This run uses the IHP SG13G2 PDK with a modified .lib file. The gates' delay, capacitance and power values were changed, so the results differ from those of the original IHP SG13G2. The other PDK files (.lef, .gds, wire RC) are unchanged.

--- src/rtl/pc_gen.sv ---
// Fetch-stage program-counter generator: priority redirects (trap > branch > jal > jalr),
// sequential advance on accepted fetch. Optional target alignment check: PC_ALIGN_CHK_EN.
module pc_gen #(
  parameter int unsigned     XLEN      = 64,
  parameter logic [XLEN-1:0] RESET_VEC = XLEN'(64'h8000_0000),
  parameter int unsigned     INC       = 4
) (
  input  logic            clk,
  input  logic            rst_n,
  input  logic            stall_i,
  input  logic            trap_i,
  input  logic [XLEN-1:0] trap_vec_i,
  input  logic            branch_i,
  input  logic [XLEN-1:0] pc_b_i,
  input  logic            jump_jal_i,
  input  logic [XLEN-1:0] pc_jal_i,
  input  logic            jump_jalr_i,
  input  logic [XLEN-1:0] pc_jalr_i,
  input  logic            fetch_ready_i,
  output logic            fetch_valid_o,
  output logic [XLEN-1:0] fetch_pc_o,
  output logic            flush_o,
  output logic            misalign_o,
  output logic [XLEN-1:0] mis_addr_o
);

  typedef enum logic {
    BOOT,
    RUN
  } state_e;

  state_e          state_q, state_d;
  logic [XLEN-1:0] pc_q, pc_d;
  logic [XLEN-1:0] tgt;
  logic            req;
  logic            take;
  logic            fire;

  always_comb begin
    req = trap_i | branch_i | jump_jal_i | jump_jalr_i;
    tgt = '0;
    if (trap_i)           tgt = trap_vec_i;
    else if (branch_i)    tgt = pc_b_i;
    else if (jump_jal_i)  tgt = pc_jal_i;
    else if (jump_jalr_i) tgt = pc_jalr_i & ~XLEN'(1);
  end

`ifdef PC_ALIGN_CHK_EN
  logic            misalign_q;
  logic [XLEN-1:0] mis_addr_q;
  logic            bad_tgt;

  assign bad_tgt = |tgt[1:0];
  assign take    = req & ~bad_tgt;

  // A rejected redirect still owns the cycle (flush, no increment); it only records the address.
  always_ff @(posedge clk or negedge rst_n) begin
    if (!rst_n) begin
      misalign_q <= 1'b0;
      mis_addr_q <= '0;
    end else begin
      misalign_q <= req & bad_tgt;
      if (req & bad_tgt) mis_addr_q <= tgt;
    end
  end

  assign misalign_o = misalign_q;
  assign mis_addr_o = mis_addr_q;
`else
  assign take       = req;
  assign misalign_o = 1'b0;
  assign mis_addr_o = '0;
`endif

  always_comb begin
    state_d       = state_q;
    pc_d          = pc_q;
    fetch_valid_o = 1'b0;
    case (state_q)
      BOOT: state_d = RUN;
      RUN: begin
        state_d       = RUN;
        fetch_valid_o = ~stall_i;
      end
      default: state_d = BOOT;
    endcase
    fire = fetch_valid_o & fetch_ready_i;
    if (req) begin
      if (take) pc_d = tgt;
    end else if (fire) begin
      pc_d = pc_q + XLEN'(INC);
    end
  end

  always_ff @(posedge clk or negedge rst_n) begin
    if (!rst_n) begin
      state_q <= BOOT;
      pc_q    <= RESET_VEC;
    end else begin
      state_q <= state_d;
      pc_q    <= pc_d;
    end
  end

  assign fetch_pc_o = pc_q;
  assign flush_o    = req;

endmodule
--- config.mk ---
export PLATFORM = ihp-sg13g2
export DESIGN_NAME = pc_gen
export DESIGN_NICKNAME = d
export VERILOG_FILES = /design/src/rtl/pc_gen.sv
export SDC_FILE = /design/constraint.sdc
export NUM_CORES = 1
export LEC_CHECK = 0
export BUFFER_PORTS_ARGS = -buffer_cell sg13g2_buf_2
export CAP_MARGIN = 20
export CELL_PAD_IN_SITES_DETAIL_PLACEMENT = 2
export CELL_PAD_IN_SITES_GLOBAL_PLACEMENT = 2
export CORE_AREA = 25 25 225 228
export CTS_BUF_LIST = sg13g2_buf_16
export DETAILED_ROUTE_END_ITERATION = 12
export DIE_AREA = 0 0 250 253
export HOLD_SLACK_MARGIN = 0.02
export LIB_FILES = /design/modified/sg13g2_stdcell_typ_1p20V_25C.lib
export PLACE_DENSITY = 0.88
export SLEW_MARGIN = 10
export SYNTH_ARGS = -nofsm -noshare
export SYNTH_HDL_FRONTEND = slang
export SYNTH_SLANG_ARGS = --single-unit
--- constraint.sdc ---
create_clock -name clk -period 2 [get_ports clk]
set_input_delay 0.2 -clock clk [delete_from_list [all_inputs] [get_ports clk]]
set_output_delay 0.2 -clock clk [all_outputs]
set_load 0.1 [all_outputs]
--- ihp-sg13g2_excerpts/config.mk ---
# Some lines of ihp-sg13g2/config.mk
# A value set with ?= is a default, which the design's own settings replace.
export DONT_USE_CELLS += \
sg13g2_lgcp_1 \
sg13g2_sighold \
sg13g2_slgcp_1 \
sg13g2_dfrbp_2
export MIN_ROUTING_LAYER    ?= Metal2
export MAX_ROUTING_LAYER    ?= Metal5
--- ihp-sg13g2_excerpts/tech.lef ---
# Some lines of ihp-sg13g2/lef/sg13g2_tech.lef
LAYER Metal1
  TYPE ROUTING ;
  DIRECTION HORIZONTAL ;
  PITCH 0.42 ;
  WIDTH 0.16 ;
END Metal1
LAYER Metal2
  TYPE ROUTING ;
  DIRECTION VERTICAL ;
  PITCH 0.48 ;
  WIDTH 0.20 ;
END Metal2
LAYER Metal3
  TYPE ROUTING ;
  DIRECTION HORIZONTAL ;
  PITCH 0.42 ;
  WIDTH 0.20 ;
END Metal3
LAYER Metal4
  TYPE ROUTING ;
  DIRECTION VERTICAL ;
  PITCH 0.48 ;
  WIDTH 0.20 ;
END Metal4
LAYER Metal5
  TYPE ROUTING ;
  DIRECTION HORIZONTAL ;
  PITCH 0.42 ;
  WIDTH 0.20 ;
END Metal5
# Some lines of ihp-sg13g2/lef/sg13g2_stdcell.lef
SITE CoreSite
  CLASS CORE ;
  SIZE 0.48 BY 3.78 ;
END CoreSite
--- ihp-sg13g2_excerpts/setRC.tcl ---
# Some lines of ihp-sg13g2/setRC.tcl
# Resistance in kohm and capacitance in pF, per um of wire. Final timing uses extracted values instead.
set_layer_rc -layer Metal2 -resistance 2.53519E-03 -capacitance 1.69121E-04
set_layer_rc -layer Metal3 -resistance 1.54329E-03 -capacitance 1.82832E-04
set_layer_rc -layer Metal4 -resistance 6.31424E-04 -capacitance 1.66454E-04
set_layer_rc -layer Metal5 -resistance 6.84051E-04 -capacitance 8.57431E-05
set_wire_rc -signal -resistance 2.07259E-03 -capacitance 1.73072E-04
set_wire_rc -clock -resistance 2.48603E-03 -capacitance 1.44812E-04
--- ihp-sg13g2_excerpts/modified/cells.lib ---
/* Modified .lib (not the original IHP SG13G2 values) */
/* Excerpt of the modified library that the flow read. It holds, for a selection of cell families,
   the type with the most instances after synthesis of run 1. Some cells of the worst setup path
   after layout of run 1 are included. Delay tables are given for some arcs of that path, cut to the
   rows and columns near its slews and loads. Further tables are examples, with their first few
   index points only. Other cells, attributes and tables are omitted. */
/* /design/modified/sg13g2_stdcell_typ_1p20V_25C.lib (modified) */
library (sg13g2_stdcell_typ_1p20V_25C) {
  delay_model : table_lookup;
  capacitive_load_unit (1,pf);
  leakage_power_unit : "1pW";
  time_unit : "1ns";
  voltage_unit : "1V";
  input_threshold_pct_fall : 50;
  input_threshold_pct_rise : 50;
  nom_voltage : 1.2;
  output_threshold_pct_fall : 50;
  output_threshold_pct_rise : 50;
  slew_lower_threshold_pct_fall : 20;
  slew_lower_threshold_pct_rise : 20;
  slew_upper_threshold_pct_fall : 80;
  slew_upper_threshold_pct_rise : 80;
  power_lut_template (POWER_7x7ds1) {
    variable_1 : input_transition_time;
    variable_2 : total_output_net_capacitance;
  }
  lu_table_template (TIMING_DELAY_7x7ds1) {
    variable_1 : input_net_transition;
    variable_2 : total_output_net_capacitance;
  }
  power_lut_template (passive_POWER_7x1ds1) {
    variable_1 : input_transition_time;
  }
  cell (sg13g2_a22oi_1) {
    area : 10.8486;
    cell_leakage_power : 90.2623;
    pin (Y) {
      direction : "output";
      function : "!((A1*A2)+(B1*B2))";
      max_capacitance : 0.3;
      timing () {
        related_pin : "A1";
        timing_sense : negative_unate;
        timing_type : combinational;
        cell_rise (TIMING_DELAY_7x7ds1) {
          index_1 ("0.0186, 0.0966");
          index_2 ("0.001, 0.0234, 0.039");
          values ( \
            "0.0454233, 0.155862, 0.231622", \
            "0.0689035, 0.183839, 0.259913" \
          );
        }
      }
      internal_power () {
        related_pin : "B2";
        rise_power (POWER_7x7ds1) {
          index_1 ("0.0186, 0.0966, 0.174");
          index_2 ("0.001, 0.0234, 0.039");
          values ( \
            "0.00239442, 0.00262052, 0.00260961", \
            "0.0021494, 0.0024113, 0.0024672", \
            "0.00219789, 0.00239334, 0.00238544" \
          );
        }
      }
    }
    pin (A1) {
      direction : "input";
      capacitance : 0.00282429;
    }
    pin (A2) {
      direction : "input";
      capacitance : 0.00281708;
    }
    pin (B1) {
      direction : "input";
      capacitance : 0.00276446;
    }
    pin (B2) {
      direction : "input";
      capacitance : 0.002744;
    }
  }
  cell (sg13g2_and2_1) {
    area : 9.072;
    cell_leakage_power : 111.464;
    pin (X) {
      direction : "output";
      function : "(A*B)";
      max_capacitance : 0.3;
      timing () {
        related_pin : "A";
        timing_sense : positive_unate;
        timing_type : combinational;
        cell_rise (TIMING_DELAY_7x7ds1) {
          index_1 ("0.0186, 0.0966, 0.174");
          index_2 ("0.001, 0.0234");
          values ( \
            "0.0775681, 0.158046", \
            "0.11523, 0.196847", \
            "0.139945, 0.222528" \
          );
        }
      }
    }
    pin (A) {
      direction : "input";
      capacitance : 0.00193235;
    }
    pin (B) {
      direction : "input";
      capacitance : 0.00192745;
    }
  }
  cell (sg13g2_buf_1) {
    area : 7.2576;
    cell_leakage_power : 59.5712;
    pin (X) {
      direction : "output";
      function : "A";
      max_capacitance : 0.3;
      timing () {
        related_pin : "A";
        timing_sense : positive_unate;
        timing_type : combinational;
        cell_rise (TIMING_DELAY_7x7ds1) {
          index_1 ("0.0966, 0.174, 0.3294");
          index_2 ("0.0234, 0.039");
          values ( \
            "0.165643, 0.214091", \
            "0.189565, 0.237921", \
            "0.225001, 0.273266" \
          );
        }
      }
      internal_power () {
        related_pin : "A";
        rise_power (POWER_7x7ds1) {
          index_1 ("0.0186, 0.0966, 0.174");
          index_2 ("0.001, 0.0234");
          values ( \
            "0.00748589, 0.00802299", \
            "0.0071304, 0.00757063", \
            "0.00718016, 0.00750312" \
          );
        }
      }
    }
    pin (A) {
      direction : "input";
      capacitance : 0.00208232;
    }
  }
  cell (sg13g2_dfrbpq_1) {
    area : 48.9888;
    cell_leakage_power : 490.095;
    pin (Q) {
      direction : "output";
      function : "IQ";
      max_capacitance : 0.3;
      timing () {
        related_pin : "CLK";
        timing_sense : non_unate;
        timing_type : rising_edge;
        cell_rise (TIMING_DELAY_7x7ds1) {
          index_1 ("0.0186, 0.0966");
          index_2 ("0.0234, 0.039");
          values ( \
            "0.17946, 0.214546", \
            "0.210359, 0.245539" \
          );
        }
      }
    }
    pin (CLK) {
      direction : "input";
      capacitance : 0.00274198;
      internal_power () {
        rise_power (passive_POWER_7x1ds1) {
          index_1 ("0.0186, 0.0966, 0.174");
          values ( \
            "0.0100526, 0.00970106, 0.00972508" \
          );
        }
      }
    }
    pin (D) {
      direction : "input";
      capacitance : 0.00140542;
    }
    pin (RESET_B) {
      direction : "input";
      capacitance : 0.00503579;
    }
    ff (IQ,IQN) {
      clear : "RESET_B'";
      clocked_on : "CLK";
      next_state : "D";
    }
  }
  cell (sg13g2_inv_1) {
    area : 5.4432;
    cell_leakage_power : 48.5125;
    pin (Y) {
      direction : "output";
      function : "!(A)";
      max_capacitance : 0.3;
      timing () {
        related_pin : "A";
        timing_sense : negative_unate;
        timing_type : combinational;
        cell_rise (TIMING_DELAY_7x7ds1) {
          index_1 ("0.0186, 0.0966");
          index_2 ("0.001, 0.0234, 0.039");
          values ( \
            "0.0148066, 0.0611258, 0.0922586", \
            "0.02868, 0.0917129, 0.124086" \
          );
        }
      }
    }
    pin (A) {
      direction : "input";
      capacitance : 0.00235131;
    }
  }
  cell (sg13g2_mux2_1) {
    area : 18.144;
    cell_leakage_power : 135.486;
    pin (X) {
      direction : "output";
      function : "(!S*A0)+(S*A1)";
      max_capacitance : 0.3;
      timing () {
        related_pin : "A0";
        timing_sense : positive_unate;
        timing_type : combinational;
        cell_rise (TIMING_DELAY_7x7ds1) {
          index_1 ("0.0186, 0.0966");
          index_2 ("0.001, 0.0234, 0.039");
          values ( \
            "0.0824283, 0.156109, 0.202423", \
            "0.119481, 0.193509, 0.239924" \
          );
        }
      }
    }
    pin (A0) {
      direction : "input";
      capacitance : 0.00194638;
    }
    pin (A1) {
      direction : "input";
      capacitance : 0.00201923;
    }
    pin (S) {
      direction : "input";
      capacitance : 0.00353522;
    }
  }
  cell (sg13g2_nand2_1) {
    area : 7.2576;
    cell_leakage_power : 72.3086;
    pin (Y) {
      direction : "output";
      function : "!(A*B)";
      max_capacitance : 0.3;
    }
    pin (A) {
      direction : "input";
      capacitance : 0.00282821;
    }
    pin (B) {
      direction : "input";
      capacitance : 0.00291856;
    }
  }
  cell (sg13g2_nand4_1) {
    area : 10.8864;
    pin (Y) {
      direction : "output";
      function : "!(A*B*C*D)";
      max_capacitance : 0.3;
      timing () {
        related_pin : "C";
        timing_sense : negative_unate;
        timing_type : combinational;
        cell_fall (TIMING_DELAY_7x7ds1) {
          index_1 ("0.0186, 0.0966, 0.174");
          index_2 ("0.0234, 0.039, 0.0648");
          values ( \
            "0.22626, 0.334066, 0.51207", \
            "0.25265, 0.360823, 0.539335", \
            "0.27559, 0.384373, 0.56295" \
          );
        }
      }
    }
    pin (A) {
      direction : "input";
      capacitance : 0.00281361;
    }
    pin (B) {
      direction : "input";
      capacitance : 0.00295013;
    }
    pin (C) {
      direction : "input";
      capacitance : 0.00296849;
    }
    pin (D) {
      direction : "input";
      capacitance : 0.00293935;
    }
  }
  cell (sg13g2_nor2_1) {
    area : 7.2576;
    cell_leakage_power : 87.8989;
    pin (Y) {
      direction : "output";
      function : "!(A+B)";
      max_capacitance : 0.3;
    }
    pin (A) {
      direction : "input";
      capacitance : 0.00200685;
    }
    pin (B) {
      direction : "input";
      capacitance : 0.00192658;
    }
  }
  cell (sg13g2_nor4_2) {
    area : 21.7728;
    pin (Y) {
      direction : "output";
      function : "!(A+B+C+D)";
      max_capacitance : 0.6;
      timing () {
        related_pin : "D";
        timing_sense : negative_unate;
        timing_type : combinational;
        cell_rise (TIMING_DELAY_7x7ds1) {
          index_1 ("0.174, 0.3294, 0.6408");
          index_2 ("0.001, 0.0468");
          values ( \
            "0.124248, 0.467475", \
            "0.153997, 0.535964", \
            "0.19766, 0.658415" \
          );
        }
      }
    }
    pin (A) {
      direction : "input";
      capacitance : 0.00380086;
    }
    pin (B) {
      direction : "input";
      capacitance : 0.00377333;
    }
    pin (C) {
      direction : "input";
      capacitance : 0.00374356;
    }
    pin (D) {
      direction : "input";
      capacitance : 0.00365242;
    }
  }
  cell (sg13g2_o21ai_1) {
    area : 9.072;
    cell_leakage_power : 69.652;
    pin (Y) {
      direction : "output";
      function : "!((A1+A2)*B1)";
      max_capacitance : 0.3;
      timing () {
        related_pin : "A2";
        timing_sense : negative_unate;
        timing_type : combinational;
        cell_rise (TIMING_DELAY_7x7ds1) {
          index_1 ("0.0186, 0.0966, 0.174");
          index_2 ("0.001, 0.0234");
          values ( \
            "0.0690109, 0.25531", \
            "0.103719, 0.297351", \
            "0.12808, 0.338418" \
          );
        }
      }
    }
    pin (A1) {
      direction : "input";
      capacitance : 0.0030344;
    }
    pin (A2) {
      direction : "input";
      capacitance : 0.00300654;
    }
    pin (B1) {
      direction : "input";
      capacitance : 0.00288867;
    }
  }
  cell (sg13g2_or2_1) {
    area : 9.072;
    cell_leakage_power : 135.576;
    pin (X) {
      direction : "output";
      function : "(A+B)";
      max_capacitance : 0.3;
      timing () {
        related_pin : "A";
        timing_sense : positive_unate;
        timing_type : combinational;
        cell_rise (TIMING_DELAY_7x7ds1) {
          index_1 ("0.0186, 0.0966, 0.174");
          index_2 ("0.001, 0.0234");
          values ( \
            "0.045657, 0.0990962", \
            "0.0757596, 0.129623", \
            "0.0951726, 0.14974" \
          );
        }
      }
    }
    pin (A) {
      direction : "input";
      capacitance : 0.00165406;
    }
    pin (B) {
      direction : "input";
      capacitance : 0.00153907;
    }
  }
  cell (sg13g2_tiehi) {
    area : 7.2576;
    cell_leakage_power : 34.259;
    pin (L_HI) {
      direction : "output";
      function : "1";
    }
  }
  cell (sg13g2_xor2_1) {
    area : 14.5152;
    cell_leakage_power : 116.435;
    pin (X) {
      direction : "output";
      function : "(A^B)";
      max_capacitance : 0.3;
      timing () {
        related_pin : "A";
        timing_sense : non_unate;
        timing_type : combinational;
        cell_rise (TIMING_DELAY_7x7ds1) {
          index_1 ("0.0186, 0.0966, 0.174");
          index_2 ("0.001, 0.0234, 0.039");
          values ( \
            "0.0416956, 0.135374, 0.199533", \
            "0.0620111, 0.158875, 0.223243", \
            "0.0744435, 0.178657, 0.243565" \
          );
        }
      }
    }
    pin (A) {
      direction : "input";
      capacitance : 0.00568782;
    }
    pin (B) {
      direction : "input";
      capacitance : 0.00508425;
    }
  }
}
Results with the modified .lib:
# == Use of the excerpt's cells after synthesis of run 1 ==
# synth_cells_by_type
cell,count,total_area_um2
buf_1,110,798.3
o21ai_1,88,798.3
a22oi_1,79,857.0
dfrbpq_1,65,3184.3
nand2_1,56,406.4
nor2_1,55,399.2
inv_1,49,266.7
nand4_1,26,283.0
and2_1,13,117.9
or2_1,8,72.6
xor2_1,3,43.5
nor4_2,2,43.5
mux2_1,1,18.1
tiehi,1,7.3
other types (23),295,3313.1
all cells,851,10609.4

# == Slew, load and delay along the final worst setup path of run 1 ==
# Loads are pin plus wire capacitance. Wire resistance can move a delay away from a plain table lookup.
# layout_launch
path_kind,register to register
launch_clk_at_ns,0.2323
# layout_arcs
cell,arc,edges,wire_delay_in_ns,input_transition_ns,fanout,output_load_pF,arc_delay_ns
dfrbpq_1,CLK->Q,rise->rise,0.0000,0.0263,5,0.0248,0.1856
nand4_1,C->Y,rise->fall,0.0002,0.0864,5,0.0286,0.2851
nor4_2,A->Y,fall->rise,0.0008,0.2942,4,0.0250,0.3825
buf_1,A->X,rise->rise,0.0001,0.3190,6,0.0297,0.2420
nand4_1,D->Y,rise->fall,0.0006,0.1427,5,0.0229,0.2637
nor4_2,D->Y,fall->rise,0.0003,0.2449,1,0.0052,0.1707
nor2b_1,A->Y,rise->fall,0.0001,0.1575,1,0.0034,0.0741
o21ai_1,A2->Y,fall->rise,0.0000,0.0504,1,0.0046,0.1135
# layout_capture
arrival_time_ns,1.9515
t_required_ns,2.1202
slack_ns,0.1686

Results with the modified .lib:
==> impl_metrics.toml, run 1 <==
[sta]
finalSetupViolCount = 0
fin_skew_ps = 4.40
drv_fanout = 1
fin_ws_ps = 169
worstMarginPinSlew_ps = 367
hold_violations = 0
maxSlewHeadroom_pct = 85.4
min_period_ps = 1830
whs_ps = 145
setup_tns_ps = 0
fmax_ghz = 0.546
finalCritPeriodShare_pct = 91.6
maxSlewViolCount = 0

[synthesis]
yosys.area.top_type = "dfrbpq_1"
synth.avg_cell_area_um2 = 12.5
synth_top_area_share_pct = 30.0
post-synth-top-count-cell = "buf_1"
ys_warn_count = 1
synth_cell_types = 37
synth_area_leaders = "dfrbpq_1 30%, a22oi_1 8.1%, buf_1 7.5%"
synth_seq_cells = 65
ys.flop_type = "dfrbpq_1"
yosys-top-cells-count = "110 x buf_1, 88 x o21ai_1, 79 x a22oi_1"
netlist_area_um2 = 10600
synth_cells = 851
ys_seq_area_share_pct = 30.0

[cells_and_area]
antenna_cells = 0
layout.nets = 1504
multi_input_area_um2 = 5990
utilization_pct = 36.9
stdcell_area_um2 = 14700
drive_gt1_share_pct = 30.3
area_growth_pct = 38.9
seqCellArea_um2 = 3180
fill_cells = 2917

[min_path]
hold_depth = 3
min_path_type = "primary input to flip-flop"
holdCritStartpoint = "trap_vec_i[1]"
hold_end = "fetch_pc_o[1]"

[place]
portBuffers = 328
dpl_cell_area_um2 = 13900
pre_cts_ws_ps = 157
place_congestion = 0.620
hpwl_mm = 44.0

[die]
coreArea_um2 = 39900
die_w_um = 250
pin_count = 395
start_util_pct = 26.6
rows = 53
dieArea_um2 = 63300
die_h_um = 253
tapCellCount = 0

[global_routing]
grt_max_degree = 17
antenna_found_initial = 0
grt_pass1_wl_mm = 71.4
grt_pass1_vias = 8269
grt_usage_pct = 10.2
grt_overflow_total = 0

[clock_network]
cts_made_buffers = 17
clkTransAtPathRegs_ps = 30
clockBufferDepth = 2
cts_hold_buf = 0
cts_tree = "built"
cts_sinks = 65
clockRootBuffer = "buf_16"
ctsHtreeMaxLevel = 4
clock_latency_ps = 230

[drt]
viasPerCell = 6.24
detail_route.first_pass.iterations = 5
drt_wl_total_mm = 51.0
initialDrtViolationCount = 439
drc = 0
route.vias.total = 7817
ant_nets = 0
wire_per_inst_um = 40.7

[critical_path]
start_kind = "flip-flop"
cp.arrival_ps = 1950
rrSetupSlack_ps = 170
path_cells = "nand4_1 -> nor4_2 -> buf_1 -> nand4_1 -> nor4_2 -> nor2b_1 -> o21ai_1"
crit_path_max_fanout = 6
r2r-start = "fetch_pc_o[4]"
cp_slowest_cell = "nor4_2"
r2r-end = "fetch_pc_o[17]"
cpPeakStageDelay_ps = 380
end_kind = "flip-flop"
required_ps = 2120
crit_type = "flip-flop to flip-flop"
ff2ff_path_depth = 7

[run_status]
violations = "fanout limit"
status = "finished, violations left"

[power]
combPwrFrac_pct = 29.5
power_density_nw_per_um2 = 389
pwr-share-clk_pct = 37.6
p_seq_share_pct = 33.0
power_switching_mw = 1.84
p_leak_nw = 970
ir_drop_uv = 12800
p_int_mw = 3.88
p_sw_share_pct = 32.2

[run]
drv_cap = 0
## cells by family (layout without fill, tap and decap cells)
group                     count (synthesis)  after routing  share of synthesized area [%]
muxes                                     1              1                          0.171
xor gates and xnor gates                  4              4                          0.547
other                                     2             66                          0.137
buffers and inverters                   190            528                           13.5
DFF                                      65             65                           30.0
AOI/OAI and AO/OA                       309            309                           31.6
and+or+nand+nor                         280            280                           24.1
## area by class of cell
cell class	count	share of cell area (%)
clock inverter	15	0.554
clock buffer	17	5.23
tie	66	3.25
sequential	65	21.6
multi-input combinational	594	40.6
timing repair buffer	447	26.9
inverter	49	1.81
## worst max-delay path: cells and delay by family, from the launching register on
kind | cells | cell delay, ps
simple gates | 5 | 1170
buf+inv | 1 | 240
compound gates | 1 | 110
flops | 1 | 190
## flip-flops by register name, summed over array words and instances (netlist names)
| signal | count |
|---|---|
| fetch_pc_o | 64 |
| state_q | 1 |
## through the flow
stage               power, mW  instances
floorplan                3.00        915
global placement         3.54       1220
detailed placement       3.58       1220
CTS                      5.75       1252
global route             5.92       1253
finish                   5.73       1253
## worst max-delay path by stage
stage	startpoint	to	slack, ps
finish	fetch_pc_o[4]	fetch_pc_o[17]	170
global route	fetch_pc_o[4]	fetch_pc_o[17]	-20
CTS	fetch_pc_o[20]	fetch_pc_o[56]	140
detailed placement	fetch_pc_o[20]	fetch_pc_o[56]	160
global placement	fetch_pc_o[20]	fetch_pc_o[42]	170
floorplan	stall_i	fetch_pc_o[10]	90
## layer usage
| metal | vias up | routed length [um] | part of all wire, % | track usage, % |
|---|---|---|---|---|
| Metal5 | - | 0 | 0 | 0 |
| Metal4 | 0 | 1430 | 2.8 | 0.0810 |
| Metal3 | 192 | 22000 | 43 | 15.9 |
| Metal2 | 3805 | 27500 | 54 | 25.9 |
| Metal1 | 3820 | - | - | - |
## layout by cell type, fill, tap and decap left out, types with 31 or more instances in the layout
cell,synthesis,layout
a21o_1,32,32
buf_1,110,101
a22oi_1,79,79
nor3_1,32,31
a21oi_1,57,57
inv_1,49,64
nor2_1,55,55
o21ai_1,88,88
dfrbpq_1,65,65
a221oi_1,53,53
nand2_1,56,56
buf_2,22,339
tielo,1,65
## timing repair
action,in CTS,in global routing
gates resized for setup,0,2
endpoints found under the setup margin,0,10
setup buffers,0,1
## power by group through the flow
stage	combinational (mW)	sequential (mW)	clock (mW)
floorplan	0.617	2.39	0
global placement	1.65	1.89	0
detailed placement	1.68	1.90	0
CTS	1.68	1.89	2.17
global route	1.78	1.91	2.23
finish	1.69	1.89	2.15
Power figures use the tool's default switching activity.
==> inputs of run 2 (changes only) <==
--- a/config.mk
+++ b/config.mk
@@ -13,8 +13,8 @@
 export CTS_BUF_LIST = sg13g2_buf_16
 export DETAILED_ROUTE_END_ITERATION = 12
 export DIE_AREA = 0 0 250 253
-export HOLD_SLACK_MARGIN = 0.02
 export LIB_FILES = /design/modified/sg13g2_stdcell_typ_1p20V_25C.lib
+export MAX_ROUTING_LAYER = Metal4
 export PLACE_DENSITY = 0.88
 export SLEW_MARGIN = 10
 export SYNTH_ARGS = -nofsm -noshare
Results with the modified .lib:
==> impl_metrics.toml, run 2 (same netlist as run 1, synthesis figures left out) <==
[power]
pwr-share-clk_pct = 37.5
power_mw = 5.73
p_leak_nw = 970
ir_drop_uv = 12700
p_seq_share_pct = 33.0
combPwrFrac_pct = 29.5
p_sw_share_pct = 32.2
power_density_nw_per_um2 = 389
power_switching_mw = 1.84
p_int_mw = 3.88

[sta]
min_period_ps = 1830
finalCritPeriodShare_pct = 91.7
maxSlewHeadroom_pct = 84.9
drv_fanout = 1
finalSetupViolCount = 0
hold_violations = 0
whs_ps = 144
maxSlewViolCount = 0
fin_skew_ps = 4.87
setup_tns_ps = 0
fin_ws_ps = 166
worstMarginPinSlew_ps = 379
fmax_ghz = 0.545

[critical_path]
end_kind = "flip-flop"
crit_type = "flip-flop to flip-flop"
crit_path_max_fanout = 8
r2r-start = "fetch_pc_o[4]"
path_delay_family = "simple AND/OR/NAND/NOR gates"
ff2ff_path_depth = 7
required_ps = 2130
r2r-end = "fetch_pc_o[59]"
start_kind = "flip-flop"
cp_num_cells = 7
cp_slowest_cell = "and4_2"
cpPeakStageDelay_ps = 420
rrSetupSlack_ps = 170
cp.arrival_ps = 1960
critPathBufInv = 1
path_cells = "nand4_1 -> nor4_2 -> and4_2 -> buf_1 -> nand3_1 -> a21oi_1 -> nor3_1"

[drt]
detail_route.first_pass.iterations = 5
drt_wl_total_mm = 51.0
drc = 0
viasPerCell = 6.23
route.vias.total = 7808
initialDrtViolationCount = 440
ant_nets = 0
wire_per_inst_um = 40.7

[cells_and_area]
final_cell_mix = "339 x buf_2, 101 x buf_1, 88 x o21ai_1"
utilization_pct = 36.9
largest_register_ffs = 64
drive_gt1_share_pct = 30.3
area_growth_pct = 38.9
stdcell_area_um2 = 14700
antenna_cells = 0
layout.cells.non_filler = 1253
fill_cells = 2917
layout_commonest_cell = "buf_2"
layout.nets = 1504

[die]
coreArea_um2 = 39900
die_h_um = 253
dieArea_um2 = 63300
die_w_um = 250
pin_count = 395
start_util_pct = 26.6
rows = 53
tapCellCount = 0

[global_routing]
grt_overflow_total = 0
grt_usage_pct = 14.1
antenna_found_initial = 0
grt_pass1_vias = 8314
grt_max_degree = 17
grt_pass1_wl_mm = 71.6

[place]
place_inst = 1220
portBuffers = 328
hpwl_mm = 44.0
dpl_cell_area_um2 = 13900
place_congestion = 0.780
pre_cts_ws_ps = 157

[clock_network]
clockBufferDepth = 2
ctsHtreeMaxLevel = 4
clkTransAtPathRegs_ps = 30
cts_made_buffers = 17
cts_sinks = 65
clock_latency_ps = 240
cts_tree = "built"
clockRootBuffer = "buf_16"

[run_status]
violations = "fanout limit"
status = "finished, violations left"

[min_path]
hold_depth = 3
holdCritStartpoint = "trap_vec_i[0]"
hold_end = "fetch_pc_o[0]"
min_path_type = "primary input to flip-flop"

[run]
drv_cap = 0
run 2: cell counts in the layout (fill, tap and decap cells not counted):
No cell type changed its count.
run 2: worst max path at each step:
stage,startpoint,end
2_1_floorplan,stall_i,fetch_pc_o[10]
3_3_place_gp,fetch_pc_o[20],fetch_pc_o[42]
3_5_place_dp,fetch_pc_o[20],fetch_pc_o[56]
4_1_cts,fetch_pc_o[20],fetch_pc_o[56]
5_1_grt,fetch_pc_o[4],fetch_pc_o[17]
6_report,fetch_pc_o[4],fetch_pc_o[59]
run 2: layout make-up:
cell class | count | area (um2) | share of cell area, %
flip-flops and latches | 65 | 3180 | 21.6
tie cells | 66 | 479 | 3.25
inverters | 49 | 267 | 1.81
clock buffers | 17 | 771 | 5.23
multi-input cells | 594 | 5990 | 40.6
clock inverters | 15 | 81.6 | 0.554
repair buffers | 447 | 3970 | 26.9
run 2: worst reg2reg max path, delay by kind of cell (launching register included):
family                 cells  stage delay, ps
and+or+nand+nor            5            1260
DFF                        1             190
AOI/OAI and AO/OA          1             100
buffers and inverters      1             180
run 2: timing repair:
action                                  CTS  global route
gates resized for setup                   0             2
endpoints found under the setup margin    0             9
setup buffers                             0             1
hold buffers                              0             0
endpoints found under the hold margin     0             0
run 2: layer usage:
layer | global-route usage [%] | routed length [um] | up-vias
Metal1 | - | - | 3824
Metal2 | 26.0 | 27800 | 3830
Metal3 | 15.9 | 22000 | 154
Metal4 | 0.0810 | 1220 | 0
Metal5 | - | 0 | -
run 2: power groups by stage:
stage | registers [mW] | clock network, mW | logic (mW)
2_1_floorplan | 2.39 | 0 | 0.617
3_3_place_gp | 1.89 | 0 | 1.65
3_5_place_dp | 1.90 | 0 | 1.68
4_1_cts | 1.89 | 2.17 | 1.68
5_1_grt | 1.91 | 2.23 | 1.78
6_report | 1.89 | 2.15 | 1.69
